## config.mk

```make
export PLATFORM = asap7
export DESIGN_NAME = axi_lite_arb_master
export DESIGN_NICKNAME = d
export VERILOG_FILES = /design/src/rtl/axi_lite_arb_master.sv
export SDC_FILE = /design/constraint.sdc
export NUM_CORES = 1
export LEC_CHECK = 0
export BUFFER_PORTS_ARGS = -buffer_cell BUFx2_ASAP7_75t_R
export CELL_PAD_IN_SITES_DETAIL_PLACEMENT = 2
export CELL_PAD_IN_SITES_GLOBAL_PLACEMENT = 2
export CORE_ASPECT_RATIO = 0.6
export CORE_UTILIZATION = 25
export CORNER = TC
export CTS_BUF_LIST = BUFx8_ASAP7_75t_R
export CTS_CLUSTER_SIZE = 24
export DETAILED_ROUTE_END_ITERATION = 8
export PLACE_DENSITY = 0.76
export SETUP_SLACK_MARGIN = 40.0
export SLEW_MARGIN = 20
export SYNTH_ARGS = -nofsm -noshare
export SYNTH_HDL_FRONTEND = slang
export SYNTH_SLANG_ARGS = --single-unit
```

## constraint.sdc

```tcl
# times in ps, capacitances in fF
create_clock -name clk -period 280 [get_ports clk]
set_clock_uncertainty 20 [all_clocks]
set_input_delay 14 -clock clk [delete_from_list [all_inputs] [get_ports clk]]
set_output_delay 14 -clock clk [all_outputs]
set_load 5 [all_outputs]
```

## src/rtl/axi_lite_arb_master.sv

```systemverilog
// Arbitrates NCH request channels (round-robin or fixed priority) onto one AXI4-Lite master, one transaction in flight.
// Latency: accept->resp_valid 3 cycles with a zero-wait slave; non-granted requests stay pending, VALIDs held until READY.
module axi_lite_arb_master #(
    parameter int          NCH      = 2,
    parameter int          ADDR_W   = 32,
    parameter int          DATA_W   = 32,
    parameter int          ARB_MODE = 1,
    parameter logic [2:0]  PROT     = 3'b000,
    localparam int         STRB_W   = DATA_W / 8
) (
    input  logic                     clk,
    input  logic                     rst,
    input  logic [NCH-1:0]           req_valid,
    output logic [NCH-1:0]           req_ready,
    input  logic [NCH-1:0]           req_write,
    input  logic [NCH*ADDR_W-1:0]    req_addr,
    input  logic [NCH*DATA_W-1:0]    req_wdata,
    input  logic [NCH*STRB_W-1:0]    req_wstrb,
    output logic [NCH-1:0]           resp_valid,
    output logic [DATA_W-1:0]        resp_data,
    output logic                     resp_err,
    output logic [ADDR_W-1:0]        axi_araddr,
    output logic                     axi_arvalid,
    output logic [2:0]               axi_arprot,
    input  logic                     axi_arready,
    input  logic [DATA_W-1:0]        axi_rdata,
    input  logic [1:0]               axi_rresp,
    input  logic                     axi_rvalid,
    output logic                     axi_rready,
    output logic [ADDR_W-1:0]        axi_awaddr,
    output logic                     axi_awvalid,
    output logic [2:0]               axi_awprot,
    input  logic                     axi_awready,
    output logic [DATA_W-1:0]        axi_wdata,
    output logic [STRB_W-1:0]        axi_wstrb,
    output logic                     axi_wvalid,
    input  logic                     axi_wready,
    input  logic [1:0]               axi_bresp,
    input  logic                     axi_bvalid,
    output logic                     axi_bready
);

    localparam int IDX_W = (NCH > 1) ? $clog2(NCH) : 1;

    typedef enum logic [2:0] {S_IDLE, S_AR, S_R, S_WR, S_B} state_t;

    state_t              state_q, state_d;
    logic [IDX_W-1:0]    ptr_q, ptr_d;
    logic [IDX_W-1:0]    gnt_q, gnt_d;
    logic [ADDR_W-1:0]   addr_q, addr_d;
    logic [DATA_W-1:0]   wdata_q, wdata_d;
    logic [STRB_W-1:0]   wstrb_q, wstrb_d;
    logic                arvalid_q, arvalid_d;
    logic                rready_q, rready_d;
    logic                awvalid_q, awvalid_d;
    logic                wvalid_q, wvalid_d;
    logic                bready_q, bready_d;
    logic                aw_done_q, aw_done_d;
    logic                w_done_q, w_done_d;
    logic [NCH-1:0]      resp_valid_q, resp_valid_d;
    logic [DATA_W-1:0]   resp_data_q, resp_data_d;
    logic                resp_err_q, resp_err_d;

    logic                any_req;
    logic [IDX_W-1:0]    gnt_idx;
    logic [IDX_W-1:0]    cand;
    int                  start_idx;
    logic                aw_now;
    logic                w_now;
    logic                unused_resp_lsb;

    assign unused_resp_lsb = ^{axi_rresp[0], axi_bresp[0]};

    // Search upward from start_idx with wrap; first valid channel wins.
    always_comb begin
        any_req   = 1'b0;
        gnt_idx   = '0;
        cand      = '0;
        start_idx = (ARB_MODE != 0) ? int'(ptr_q) : 0;
        for (int i = 0; i < NCH; i++) begin
            cand = IDX_W'((start_idx + i) % NCH);
            if (!any_req && req_valid[cand]) begin
                any_req = 1'b1;
                gnt_idx = cand;
            end
        end
    end

    always_comb begin
        req_ready = '0;
        if (state_q == S_IDLE && any_req) begin
            req_ready[gnt_idx] = 1'b1;
        end
    end

    always_comb begin
        state_d      = state_q;
        ptr_d        = ptr_q;
        gnt_d        = gnt_q;
        addr_d       = addr_q;
        wdata_d      = wdata_q;
        wstrb_d      = wstrb_q;
        arvalid_d    = arvalid_q;
        rready_d     = rready_q;
        awvalid_d    = awvalid_q;
        wvalid_d     = wvalid_q;
        bready_d     = bready_q;
        aw_done_d    = aw_done_q;
        w_done_d     = w_done_q;
        resp_valid_d = '0;
        resp_data_d  = resp_data_q;
        resp_err_d   = resp_err_q;
        aw_now       = aw_done_q | (awvalid_q & axi_awready);
        w_now        = w_done_q  | (wvalid_q  & axi_wready);

        case (state_q)
            S_IDLE: begin
                if (any_req) begin
                    gnt_d   = gnt_idx;
                    addr_d  = req_addr[gnt_idx*ADDR_W +: ADDR_W];
                    wdata_d = req_wdata[gnt_idx*DATA_W +: DATA_W];
                    wstrb_d = req_wstrb[gnt_idx*STRB_W +: STRB_W];
                    if (int'(gnt_idx) == NCH - 1) begin
                        ptr_d = '0;
                    end else begin
                        ptr_d = gnt_idx + 1'b1;
                    end
                    if (req_write[gnt_idx]) begin
                        awvalid_d = 1'b1;
                        wvalid_d  = 1'b1;
                        aw_done_d = 1'b0;
                        w_done_d  = 1'b0;
                        state_d   = S_WR;
                    end else begin
                        arvalid_d = 1'b1;
                        state_d   = S_AR;
                    end
                end
            end
            S_AR: begin
                if (axi_arready) begin
                    arvalid_d = 1'b0;
                    rready_d  = 1'b1;
                    state_d   = S_R;
                end
            end
            S_R: begin
                if (axi_rvalid) begin
                    rready_d            = 1'b0;
                    resp_data_d         = axi_rdata;
                    resp_err_d          = axi_rresp[1];
                    resp_valid_d[gnt_q] = 1'b1;
                    state_d             = S_IDLE;
                end
            end
            S_WR: begin
                // AW and W complete independently; done flags remember the earlier one.
                if (awvalid_q && axi_awready) begin
                    awvalid_d = 1'b0;
                    aw_done_d = 1'b1;
                end
                if (wvalid_q && axi_wready) begin
                    wvalid_d = 1'b0;
                    w_done_d = 1'b1;
                end
                if (aw_now && w_now) begin
                    bready_d = 1'b1;
                    state_d  = S_B;
                end
            end
            S_B: begin
                if (axi_bvalid) begin
                    bready_d            = 1'b0;
                    resp_err_d          = axi_bresp[1];
                    resp_data_d         = '0;
                    resp_valid_d[gnt_q] = 1'b1;
                    state_d             = S_IDLE;
                end
            end
            default: state_d = S_IDLE;
        endcase
    end

    always_ff @(posedge clk) begin
        if (rst) begin
            state_q      <= S_IDLE;
            ptr_q        <= '0;
            gnt_q        <= '0;
            addr_q       <= '0;
            wdata_q      <= '0;
            wstrb_q      <= '0;
            arvalid_q    <= 1'b0;
            rready_q     <= 1'b0;
            awvalid_q    <= 1'b0;
            wvalid_q     <= 1'b0;
            bready_q     <= 1'b0;
            aw_done_q    <= 1'b0;
            w_done_q     <= 1'b0;
            resp_valid_q <= '0;
            resp_data_q  <= '0;
            resp_err_q   <= 1'b0;
        end else begin
            state_q      <= state_d;
            ptr_q        <= ptr_d;
            gnt_q        <= gnt_d;
            addr_q       <= addr_d;
            wdata_q      <= wdata_d;
            wstrb_q      <= wstrb_d;
            arvalid_q    <= arvalid_d;
            rready_q     <= rready_d;
            awvalid_q    <= awvalid_d;
            wvalid_q     <= wvalid_d;
            bready_q     <= bready_d;
            aw_done_q    <= aw_done_d;
            w_done_q     <= w_done_d;
            resp_valid_q <= resp_valid_d;
            resp_data_q  <= resp_data_d;
            resp_err_q   <= resp_err_d;
        end
    end

    assign resp_valid  = resp_valid_q;
    assign resp_data   = resp_data_q;
    assign resp_err    = resp_err_q;
    assign axi_araddr  = addr_q;
    assign axi_arvalid = arvalid_q;
    assign axi_arprot  = PROT;
    assign axi_rready  = rready_q;
    assign axi_awaddr  = addr_q;
    assign axi_awvalid = awvalid_q;
    assign axi_awprot  = PROT;
    assign axi_wdata   = wdata_q;
    assign axi_wstrb   = wstrb_q;
    assign axi_wvalid  = wvalid_q;
    assign axi_bready  = bready_q;

endmodule
```

# --- Word-level counts from Yosys, hierarchy flattened ---
# Index checks and enable logic that the tools add are counted.
word_totals:
  latchBits: 0
  in_bits: 183
  reg_bits: 115
  mem_count: 0
  ramBits: 0
  rom_bits: 0
classes:
  addsub: 2
  n_reduce_logical: 22
  n_eq_ne: 13
  bitwise: 4
  shifts: 3
  order_cmp: 6
  mul: 0
  muxes: 54
  div_mod_pow: 0
op_table:
  columns: ["op", "n"]
  rows:
  - ["indexed part select 64 x 7 -> 32 bit", 2]
  - ["2-to-1 mux 32 bit", 2]
  - ["case mux 32 bit (2 select lines)", 1]
  - ["2-to-1 mux 1 bit", 30]
  - ["inequality test 2 bit (second input constant)", 8]
  - ["case mux 1 bit (2 select lines)", 8]
  - ["2-to-1 mux 3 bit", 5]
  - ["case mux 3 bit (5 select lines)", 1]
  - ["AND reduction 4 bit", 3]
  - ["nonzero test 2 bit", 5]
  - ["AND reduction 3 bit", 3]
  - ["< comparator 1 x 2 -> 1 bit (second input constant)", 4]
  - ["2-to-1 mux 2 bit", 4]
  - ["indexed part select 8 x 4 -> 4 bit", 1]
  - ["logical AND 1 bit", 7]
  - ["== test 3 x 2 -> 1 bit (second input constant)", 2]
  - ["AND reduction 5 bit", 1]
  - ["case mux 2 bit (2 select lines)", 1]
  - ["== test 3 x 1 -> 1 bit (second input constant)", 1]
  - ["== test 3 bit (second input constant)", 1]
  - ["logical NOT 3 bit", 1]
  - ["adder 1 bit (second input constant)", 2]
  - ["AND 1 bit", 2]
  - ["demux 1 bit (select 1 bit)", 2]
  - ["5 further kinds", 7]

# --- Longest topological paths before layout ---
# Gate-level depths: netlist (run 1).
depth:
  depth_word: 11
  depth_mapped: 8
  mapped_depth_nobuf: 5

# --- Worst setup path after synthesis (run 1) ---
# Ideal clock, no wire load.
synth_path:
  kind: "register -> register"
  start: "register state_q[2]"
  end: "register addr_q[12], in the netlist axi_araddr[12]"
  path_stages_with_launch: 9
  path_slack_ps: 2.0
  required_time_ps: 239.2
  setup_ps: 20.8
  arrival_ps: 237.2
  path_cell_list: "DFFHQNx1 BUFx6f AND3x2 OAI21x1 OR2x6 BUFx12f BUFx12f OA222x2 NOR2x2"
synth_via:
  elab_chain_cells: 2
synth_lines:
  columns: ["element", "line", "source"]
  rows:
  - ["from (decl)", "47", "state_t state_q, state_d;"]
  - ["from (signal assigned)", "203", "state_q <= state_d;"]
  - ["logical NOT 3 bit", "116", "case (state_q)"]
  - ["AND reduction 2 bit (no line)", null, null]
  - ["to (signal assigned)", "206", "addr_q <= addr_d;"]
  - ["to (decl)", "50", "logic [ADDR_W-1:0] addr_q, addr_d;"]
# No other way between the ends.
# A chain may end at the register's enable or synchronous reset.

# --- Worst setup path after layout (run 1) ---
layout_path:
  start: "register state_q[0]"
  end: "register wdata_q[27], in the netlist axi_wdata[27]"
layout_via:
  elab_chain_cells: 2
layout_lines:
  columns: ["element", "line", "source"]
  rows:
  - ["logical NOT 3 bit", "116", null]
  - ["AND reduction 2 bit (no line)", null, null]
  - ["to (signal assigned)", "207", "wdata_q <= wdata_d;"]
  - ["to (decl)", "51", "logic [DATA_W-1:0] wdata_q, wdata_d;"]
# No other way between the ends.

==> impl_metrics.tcl, run 1 <==
set metrics [dict create \
    outcome "complete, but fails checks" \
    failed_checks "setup timing" \
    max_stage_delay_ps 68 \
    grt_pass1_vias 9136 \
    clk_pin_slew_ps 15 \
    pin_count 331 \
    grt.overflow.total 0 \
    ys_types 33 \
    synth.yosys.seq_area_share_pct 38.8 \
    hold_viol_final 0 \
    ant_nets 0 \
    routed_wl_um 4140 \
    reg2reg_depth 5 \
    rr_startpoint "state_q[0]" \
    ys_ff_latch 115 \
    slew_headroom_pct 50.0 \
    worst_pin_slew_ps 160 \
    rsz0062_at_grt "yes" \
    layout.nets 1654 \
    tns_ps -584 \
    final_core_util_pct 42.9 \
    fmax_ghz 3.26 \
    portBuffers 322 \
    antenna_cells 0 \
    crit_chain "AND3x4 > OA21x2 > BUFx6f > OA222x2 > NOR2x1" \
    clock_latency_ps 64 \
    drv_slew 0 \
    cts_tree "done" \
    worstPathRequired_ps 313 \
    vias 9771 \
    gp_congestion 0.550 \
    r2r_setup_slack_ps -27 \
    synth_ff_type "DFFHQNx1" \
    dp.final_hpwl_um 2110 \
    power_leakage_nw 137 \
    cts_inserted_buffers 17 \
    drc 0 \
    cts.htree.levels 4 \
    crit_family "compound AO/OA/AOI/OAI gates" \
    worst_slack_ps -27.1 \
    worst-path-buf-inv 1 \
    avgViaCountPerCell 6.15 \
    min_period_over_period_pct 110 \
    crit_slowest_cell "OA222x2" \
    syn_area_um2 86.4 \
    avgRoutedWirePerCell_um 2.60 \
    cap_viol_max_count 0 \
    worstPathArrival_ps 341 \
    start_kind "register" \
    syn-instance-count 755 \
    finalSetupViolCount 43 \
    reg2reg_to "axi_wdata[27]" \
    cts_root_buf "BUFx8" \
    avgSynthCellArea_um2 0.114 \
    start_util_pct 25.2 \
    die_area_um2 426 \
    clk_path_buf_depth 2 \
    drtPass1Iterations 4 \
    hp-class "in2reg" \
    drtIter0Drc 134 \
    final.min_clock_period_ps 307 \
    crit_start "state_q[0]" \
    path_class "reg2reg" \
    areaGrowthSynthToFinish_pct 70.0 \
    core_region_area_um2 342 \
    grt_pass1_wl_um 5040 \
    ys_warn_count 1 \
    irDropWorstVdd_mv 3.46 \
    holdWs_ps 3.85 \
    synthArstFlopShare_pct 0 \
    endpoint "axi_wdata[27]" \
    floorplan.rows 53 \
    die_w_um 26 \
    grt_usage_pct 9.71 \
    drive_above_1_share_pct 63.4 \
    crit_fanout 51 \
    cts.sinks 115 \
    grt_max_degree 52 \
    die_h_um 16.4 \
    path_depth 5 \
    crit_path_end_kind "register" \
    cellPowerDensity_mw_per_mm2 13000 \
]
kinds of logic (layout without fill, tap and decap cells):
kind of cell | count (synthesis) | in the layout | share of synthesized area [%]
compound gates | 129 | 129 | 23.1
buf+inv | 373 | 1097 | 23.2
flops | 115 | 115 | 38.8
other cells | 1 | 6 | 0.0506
simple gates | 137 | 137 | 14.9
layer usage:
metal | vias up | routed length [um] | GRT usage, %
M1 | 3731 | - | -
M2 | 5170 | 1450 | 19.4
M3 | 630 | 2110 | 19.6
M4 | 240 | 334 | 4.74
M5 | 0 | 246 | 3.82
M6 | 0 | 0 | 0
M7 | - | 0 | 0
registers in the layout, summed over array words and instances, names as in the netlist, 2 cells and up:
name and count:
axi_wdata 32, resp_data 32, resp_valid 2, axi_wstrb 4, state_q 3, axi_araddr 32
layout by cell type (no fill, tap or decap), drive strengths merged:
cell,n
OA222,68
AOI211,3
TIELO,6
AND4,4
OA211,2
AO22,1
DFFHQN,115
NAND2,4
OR4,1
AO32,2
AND2,35
OR2,3
AND3,8
OAI21,4
OA21,6
OR3,8
NOR2,74
AO21,6
AOI221,1
BUF,797
INV,300
AOI21,4
OAI22,32
what timing repair did:
item	in CTS	in global routing
resized for setup	43	11
endpoints found under the hold margin	112	75
endpoints found under the setup margin	112	116
pin swaps	20	19
gates cloned	7	1
hold buffers	237	173
setup buffers	11	2
how the worst min path moves through the flow:
stage                       startpoint        endpoint  depth (start not counted)
after floorplan           req_valid[0]      state_q[0]                          2
after global placement             rst       aw_done_q                          2
after detailed placement           rst       aw_done_q                          2
after CTS                 req_addr[60]  axi_araddr[28]                          4
after global routing      axi_rdata[3]    resp_data[3]                          6
final                     axi_rdata[3]    resp_data[3]                          6
where the power goes:
group	internal [mW]	switching (mW)	total, mW
Sequential	0.585	0.0404	0.625
Clock	0.264	0.209	0.473
Combinational	0.371	0.434	0.806
Total	1.22	0.684	1.90
synth_stat cells (2+ instances only):
master	n	area share, %
OA222x2	68	14
OA21x2	6	0.71
AOI211x1	3	0.61
OAI21x1	4	0.54
AO32x1	2	0.27
AND4x1	3	0.35
NOR2x1	64	6.5
BUFx12f	2	0.61
AND3x1	7	0.71
AO21x1	6	0.61
BUFx2	58	4.9
AND2x2	35	3.5
OA211x2	2	0.27
BUFx6f	6	1.0
BUFx4f	6	0.81
INVx1	289	15
DFFHQNx1	115	39
BUFx3	12	1.2
AOI21x1	4	0.54
NAND2x1	3	0.30
OR3x1	8	0.81
NOR2x2	10	1.7
OAI22x1	32	5.4
metrics by stage:
stage               instances  cell area, um2  setup slack [ps]  power (mW)
floorplan                 760            87.3              7.68        1.14
global placement         1127             109              5.33        1.27
detailed placement       1127             109              2.31        1.27
CTS                      1414             134            -0.177        1.84
global route             1590             147             -20.3        1.96
finish                   1590             147             -27.1        1.90
cell type report:
| cell class | count | area [um2] |
|---|---|---|
| multi-input cells | 266 | 33.1 |
| well taps | 106 | 3.09 |
| repair buffers | 776 | 59.9 |
| inverters | 289 | 12.7 |
| clock buffers | 21 | 3.67 |
| tie cells | 6 | 0.262 |
| fillers | 2459 | 195 |
| flip-flops and latches | 115 | 33.5 |
| clock inverters | 11 | 0.714 |
worst reg2reg max path, stage by stage, from the launching register on:
cell and delay [ps]:
DFFHQNx1 58, AND3x4 32, OA21x2 30, BUFx6f 30, OA222x2 116, NOR2x1 12
Power figures use the tool's default switching activity.
==> run 2, diff against run 1 <==
--- a/config.mk
+++ b/config.mk
@@ -8,7 +8,7 @@
 export BUFFER_PORTS_ARGS = -buffer_cell BUFx2_ASAP7_75t_R
 export CELL_PAD_IN_SITES_DETAIL_PLACEMENT = 2
 export CELL_PAD_IN_SITES_GLOBAL_PLACEMENT = 2
-export CORE_ASPECT_RATIO = 0.6
+export CORE_ASPECT_RATIO = 0.75
 export CORE_UTILIZATION = 25
 export CORNER = TC
 export CTS_BUF_LIST = BUFx8_ASAP7_75t_R
@@ -16,7 +16,7 @@
 export DETAILED_ROUTE_END_ITERATION = 8
 export PLACE_DENSITY = 0.76
 export SETUP_SLACK_MARGIN = 40.0
-export SLEW_MARGIN = 20
+export SLEW_MARGIN = 15
 export SYNTH_ARGS = -nofsm -noshare
 export SYNTH_HDL_FRONTEND = slang
 export SYNTH_SLANG_ARGS = --single-unit
==> run 2 against run 1 <==
The run still ends with setup timing unresolved. Highest routed layer unchanged. Combinational power rose by 4.5%. Largest cell class unchanged. Final cell count rose by 0.63%. Via count barely moved. Clock-buffer cell count did not move. Die area fell by 0.39%. Register-to-register slack improved by 23 ps.
==> impl_metrics.tcl, run 2 (same netlist as run 1, synthesis figures left out) <==
set metrics [dict create \
    die_area_um2 425 \
    drive_above_1_share_pct 63.1 \
    antenna_cells 0 \
    cts.htree.levels 4 \
    power_leakage_nw 141 \
    slew_headroom_pct 75.0 \
    rr_startpoint "state_q[1]" \
    dp.final_hpwl_um 2030 \
    finalSetupViolCount 13 \
    layout.area.seq_um2 33.5 \
    clock_latency_ps 64 \
    cts_inserted_buffers 17 \
    cap_viol_max_count 0 \
    gp_congestion 0.551 \
    avgRoutedWirePerCell_um 2.57 \
    worst_slack_ps -4.23 \
    layout.nets 1654 \
    irDropWorstVdd_mv 3.95 \
    routed_wl_um 4110 \
    start_util_pct 25.3 \
    worstPathRequired_ps 310 \
    hold_viol_final 0 \
    start_kind "register" \
    outcome "complete, but fails checks" \
    final_common_cell "BUFx2" \
    cts.sinks 115 \
    final_cell_mix "BUFx2 (715), INVx1 (289), DFFHQNx1 (115)" \
    fillers 2437 \
    min_period_over_period_pct 102 \
    worst_pin_slew_ps 80.0 \
    worstPathArrival_ps 314 \
    grt_pass1_vias 9344 \
    fin_area_um2 149 \
    multi_input_area_um2 33.0 \
    failed_checks "setup timing" \
    pre_cts_ws_ps 7.60 \
    reg2reg_depth 7 \
    place_area_um2 109 \
    crit_fanout 23 \
    clk_pin_slew_ps 15 \
    cellPowerDensity_mw_per_mm2 12900 \
    die_w_um 23.5 \
    cts_root_buf "BUFx8" \
    rsz0062_at_grt "yes" \
    die_h_um 18.1 \
    holdPathEnd "axi_araddr[20]" \
    reg2reg_to "axi_wdata[28]" \
    avgViaCountPerCell 6.11 \
    grt_max_degree 29 \
    drtPass1Iterations 4 \
    portBuffers 322 \
    hp-class "in2reg" \
    clk_path_buf_depth 2 \
    final.min_clock_period_ps 284 \
    grt_usage_pct 9.84 \
    r2r_setup_slack_ps -4 \
    core_region_area_um2 342 \
    path_class "reg2reg" \
    ant_nets 0 \
    areaGrowthSynthToFinish_pct 71.9 \
    floorplan.rows 59 \
    min-delay-start "req_addr[20]" \
    pin_count 331 \
    fmax_ghz 3.52 \
    hold_path_depth 6 \
    grt.overflow.total 0 \
    crit_path_end_kind "register" \
    grt_pass1_wl_um 5180 \
    drc 0 \
    vias 9778 \
    drv_slew 0 \
    drtIter0Drc 189 \
    cts_tree "done" \
]
==> run 2: cell types whose count changed in the layout (fill, tap and decap cells not counted), sizes merged <==
cell / change
INV: -2
==> run 2: critical path: stages, from the launching register on <==
cell      delay, ps
DFFHQNx1         59
AND3x4           33
OA21x2           28
NAND2x2          14
BUFx3            30
BUFx12f          25
OA222x2          40
NOR2x1           11
==> run 2: through the flow <==
stage | TNS (ps) | util, % | cells | power [mW] | hold slack (ps)
after floorplan | 0 | - | 760 | 1.14 | 9.78
after global routing | -260 | 43.5 | 1600 | 1.98 | 1.60
after detailed placement | 0 | 32.0 | 1142 | 1.27 | 34.0
final | -33.6 | 43.5 | 1600 | 1.92 | 3.66
after CTS | 0 | 40.0 | 1440 | 1.86 | -34.2
after global placement | 0 | 32.0 | 1142 | 1.27 | 33.6
==> run 2: routing by layer <==
layer	up-vias	wire, um	track usage (%)
M1	3729	-	-
M2	5215	1460	19.9
M3	614	2120	20.6
M4	220	328	4.41
M5	0	206	3.19
M6	0	0	0
M7	-	0	0
==> run 2: worst max path at each step <==
stage | start | end | slack (ps) | depth (start not counted)
after floorplan | state_q[2] | axi_araddr[12] | 8 | 8
after global placement | state_q[2] | resp_data[13] | 10 | 7
after detailed placement | state_q[2] | resp_data[12] | 8 | 7
after CTS | state_q[1] | req_ready[1] | 2 | 6
after global routing | state_q[1] | axi_araddr[14] | -9 | 7
final | state_q[1] | axi_wdata[28] | -4 | 7
==> run 2: timing repair <==
| item | CTS | global route |
|---|---|---|
| endpoints found under the setup margin | 116 | 116 |
| resized for setup | 70 | 6 |
| setup buffers | 18 | 5 |
| gates cloned | 9 | 0 |
| hold buffers | 241 | 155 |
| hold endpoints to repair | 112 | 79 |
| pin swaps | 17 | 24 |
==> run 2: power by group <==
| group | internal, mW | switching [mW] |
|---|---|---|
| Combinational | 0.401 | 0.441 |
| Clock | 0.259 | 0.198 |
| Sequential | 0.585 | 0.0392 |
==> run 2: area by class of cell <==
cell class                      count  area share, %
Tie cell                            6          0.177
Inverter                          289           8.62
Clock inverter                      9          0.334
Clock buffer                       21           2.47
Multi-Input combinational cell    266           22.2
Timing Repair Buffer              776           41.3
Sequential cell                   115           22.6
Tap cell                          118           2.32
==> run 3, diff against run 2 <==
--- a/config.mk
+++ b/config.mk
@@ -5,17 +5,19 @@
 export SDC_FILE = /design/constraint.sdc
 export NUM_CORES = 1
 export LEC_CHECK = 0
-export BUFFER_PORTS_ARGS = -buffer_cell BUFx2_ASAP7_75t_R
+export BUFFER_PORTS_ARGS = -buffer_cell BUFx4_ASAP7_75t_R
 export CELL_PAD_IN_SITES_DETAIL_PLACEMENT = 2
 export CELL_PAD_IN_SITES_GLOBAL_PLACEMENT = 2
 export CORE_ASPECT_RATIO = 0.75
 export CORE_UTILIZATION = 25
 export CORNER = TC
 export CTS_BUF_LIST = BUFx8_ASAP7_75t_R
+export CTS_CLUSTER_DIAMETER = 10
 export CTS_CLUSTER_SIZE = 24
 export DETAILED_ROUTE_END_ITERATION = 8
 export PLACE_DENSITY = 0.76
 export SETUP_SLACK_MARGIN = 40.0
+export SKIP_LAST_GASP = 1
 export SLEW_MARGIN = 15
 export SYNTH_ARGS = -nofsm -noshare
 export SYNTH_HDL_FRONTEND = slang
==> run 3 against run 2 <==
The flow still finishes with violations (setup timing). Setup slack got worse by 5.5 ps. Largest cell class unchanged. Routed wire length rose by 2.5%. Utilization rose by 1.8 points. Sequential power barely moved. Final cell count fell by 3.0%.
==> impl_metrics.tcl, run 3 (same netlist as run 1, synthesis figures left out) <==
set metrics [dict create \
    slew_headroom_pct 49.0 \
    core_region_area_um2 342 \
    max_stage_delay_ps 57 \
    wl_m4_um 307 \
    fmax_ghz 3.45 \
    floorplan.rows 59 \
    power_leakage_nw 159 \
    final_cell_mix "BUFx2 (351), BUFx4 (321), INVx1 (287)" \
    worstPathArrival_ps 321 \
    vias 9554 \
    cts_tree "done" \
    dp.final_hpwl_um 2050 \
    path_depth 6 \
    crit_fanout 38 \
    clk_pin_slew_ps 15 \
    cts_inserted_buffers 17 \
    die_area_um2 425 \
    m3_length_um 2180 \
    pin_count 331 \
    drtPass1Iterations 5 \
    cts.sinks 115 \
    grt_pass1_wl_um 5370 \
    grt.overflow.total 0 \
    cts.htree.levels 4 \
    start_util_pct 25.3 \
    cellPowerDensity_mw_per_mm2 12800 \
    avgRoutedWirePerCell_um 2.72 \
    final_common_cell "BUFx2" \
    irDropWorstVdd_mv 4.65 \
    path_class "reg2reg" \
    hold_path_depth 5 \
    grt_usage_pct 10.2 \
    drc 0 \
    rr_startpoint "state_q[0]" \
    worst_pin_slew_ps 163 \
    crit_start "state_q[0]" \
    r2r_setup_slack_ps -10 \
    worstPathRequired_ps 312 \
    wl_m2_um 1520 \
    grt_max_degree 68 \
    portBuffers 322 \
    drtIter0Drc 126 \
    crit_path_end_kind "register" \
    outcome "complete, but fails checks" \
    routed_wl_um 4220 \
    drive_above_1_share_pct 62.2 \
    gp_congestion 0.541 \
    areaGrowthSynthToFinish_pct 78.9 \
    cts_root_buf "BUFx8" \
    cap_viol_max_count 0 \
    min-delay-start "req_wdata[36]" \
    reg2reg_depth 6 \
    clock_latency_ps 66 \
    final_core_util_pct 45.3 \
    clk_path_buf_depth 2 \
    antenna_cells 0 \
    final.min_clock_period_ps 290 \
    avgViaCountPerCell 6.16 \
    crit_chain "AND3x4 > OA21x2 > BUFx6f > BUFx16f > OA222x2 > NOR2x1" \
    drv_slew 0 \
    start_kind "register" \
    finalSetupViolCount 49 \
    die_w_um 23.5 \
    layout.nets 1605 \
    crit_slowest_cell "DFFHQNx1" \
    rsz0062_at_grt "yes" \
    hp-class "in2reg" \
    worst-path-buf-inv 2 \
    dp.cells 1138 \
    die_h_um 18.1 \
    grt_pass1_vias 9306 \
    min_period_over_period_pct 103 \
    stdcell_count 1552 \
    crit_family "compound AO/OA/AOI/OAI gates" \
    ant_nets 0 \
    hold_viol_final 0 \
    failed_checks "setup timing" \
    worst_slack_ps -9.71 \
]
-- run 3: cell count changes in the layout (fill, tap and decap cells not counted), sizes merged --
| cell | before | now |
|---|---|---|
| BUF | 797 | 747 |
| INV | 298 | 300 |
-- run 3: cell type report --
type,count,area (um2)
fillers,2306,187
flip-flops and latches,115,33.5
multi-input cells,266,33.2
tie cells,6,0.262
clock buffers,20,3.50
well taps,118,3.44
repair buffers,727,67.1
clock inverters,11,0.758
inverters,289,12.8
-- run 3: worst reg2reg max path: stages, from the launching register on --
cell and delay, ps:
DFFHQNx1 57, AND3x4 33, OA21x2 29, BUFx6f 24, BUFx16f 23, OA222x2 76, NOR2x1 14
-- run 3: final timing paths --
check | endpoint
worst max-delay path | axi_wstrb[3]
worst min-delay path | axi_wdata[4]
worst max register to register | axi_wstrb[3]
worst min register to register | w_done_q
-- run 3: report_power, final --
part	internal, mW	total (mW)	switching (mW)
Clock	0.254	0.468	0.214
Combinational	0.447	0.886	0.438
Sequential	0.585	0.624	0.0398
Total	1.29	1.98	0.692
-- run 3: metal layers --
metal,part of all wire (%),vias to the layer above,GRT usage [%]
M7,0,-,0
M3,52,557,21.4
M2,36,5139,20.8
M5,5.0,0,3.17
M6,0,0,0
M4,7.3,226,4.43
M1,-,3632,-
-- run 3: stage by stage --
step / instance area [um2] / setup TNS [ps] / hold WS, ps / worst slack (ps) / power, mW
floorplan: 87.3 / 0 / 9.78 / 7.68 / 1.14
CTS: 145 / -0.399 / -25.7 / -0.399 / 1.92
global route: 155 / -527 / -0.0455 / -15.3 / 2.03
global placement: 118 / 0 / 37.9 / 8.34 / 1.34
finish: 155 / -169 / 3.38 / -9.71 / 1.98
detailed placement: 118 / 0 / 38.4 / 5.38 / 1.34
-- run 3: timing repair --
item,4_1_cts,5_1_grt
endpoints found under the hold margin,111,58
cloned,10,2
hold buffers,239,112
endpoints found under the setup margin,113,116
setup buffers,13,7
gates resized for setup,60,17
pin swaps,17,24
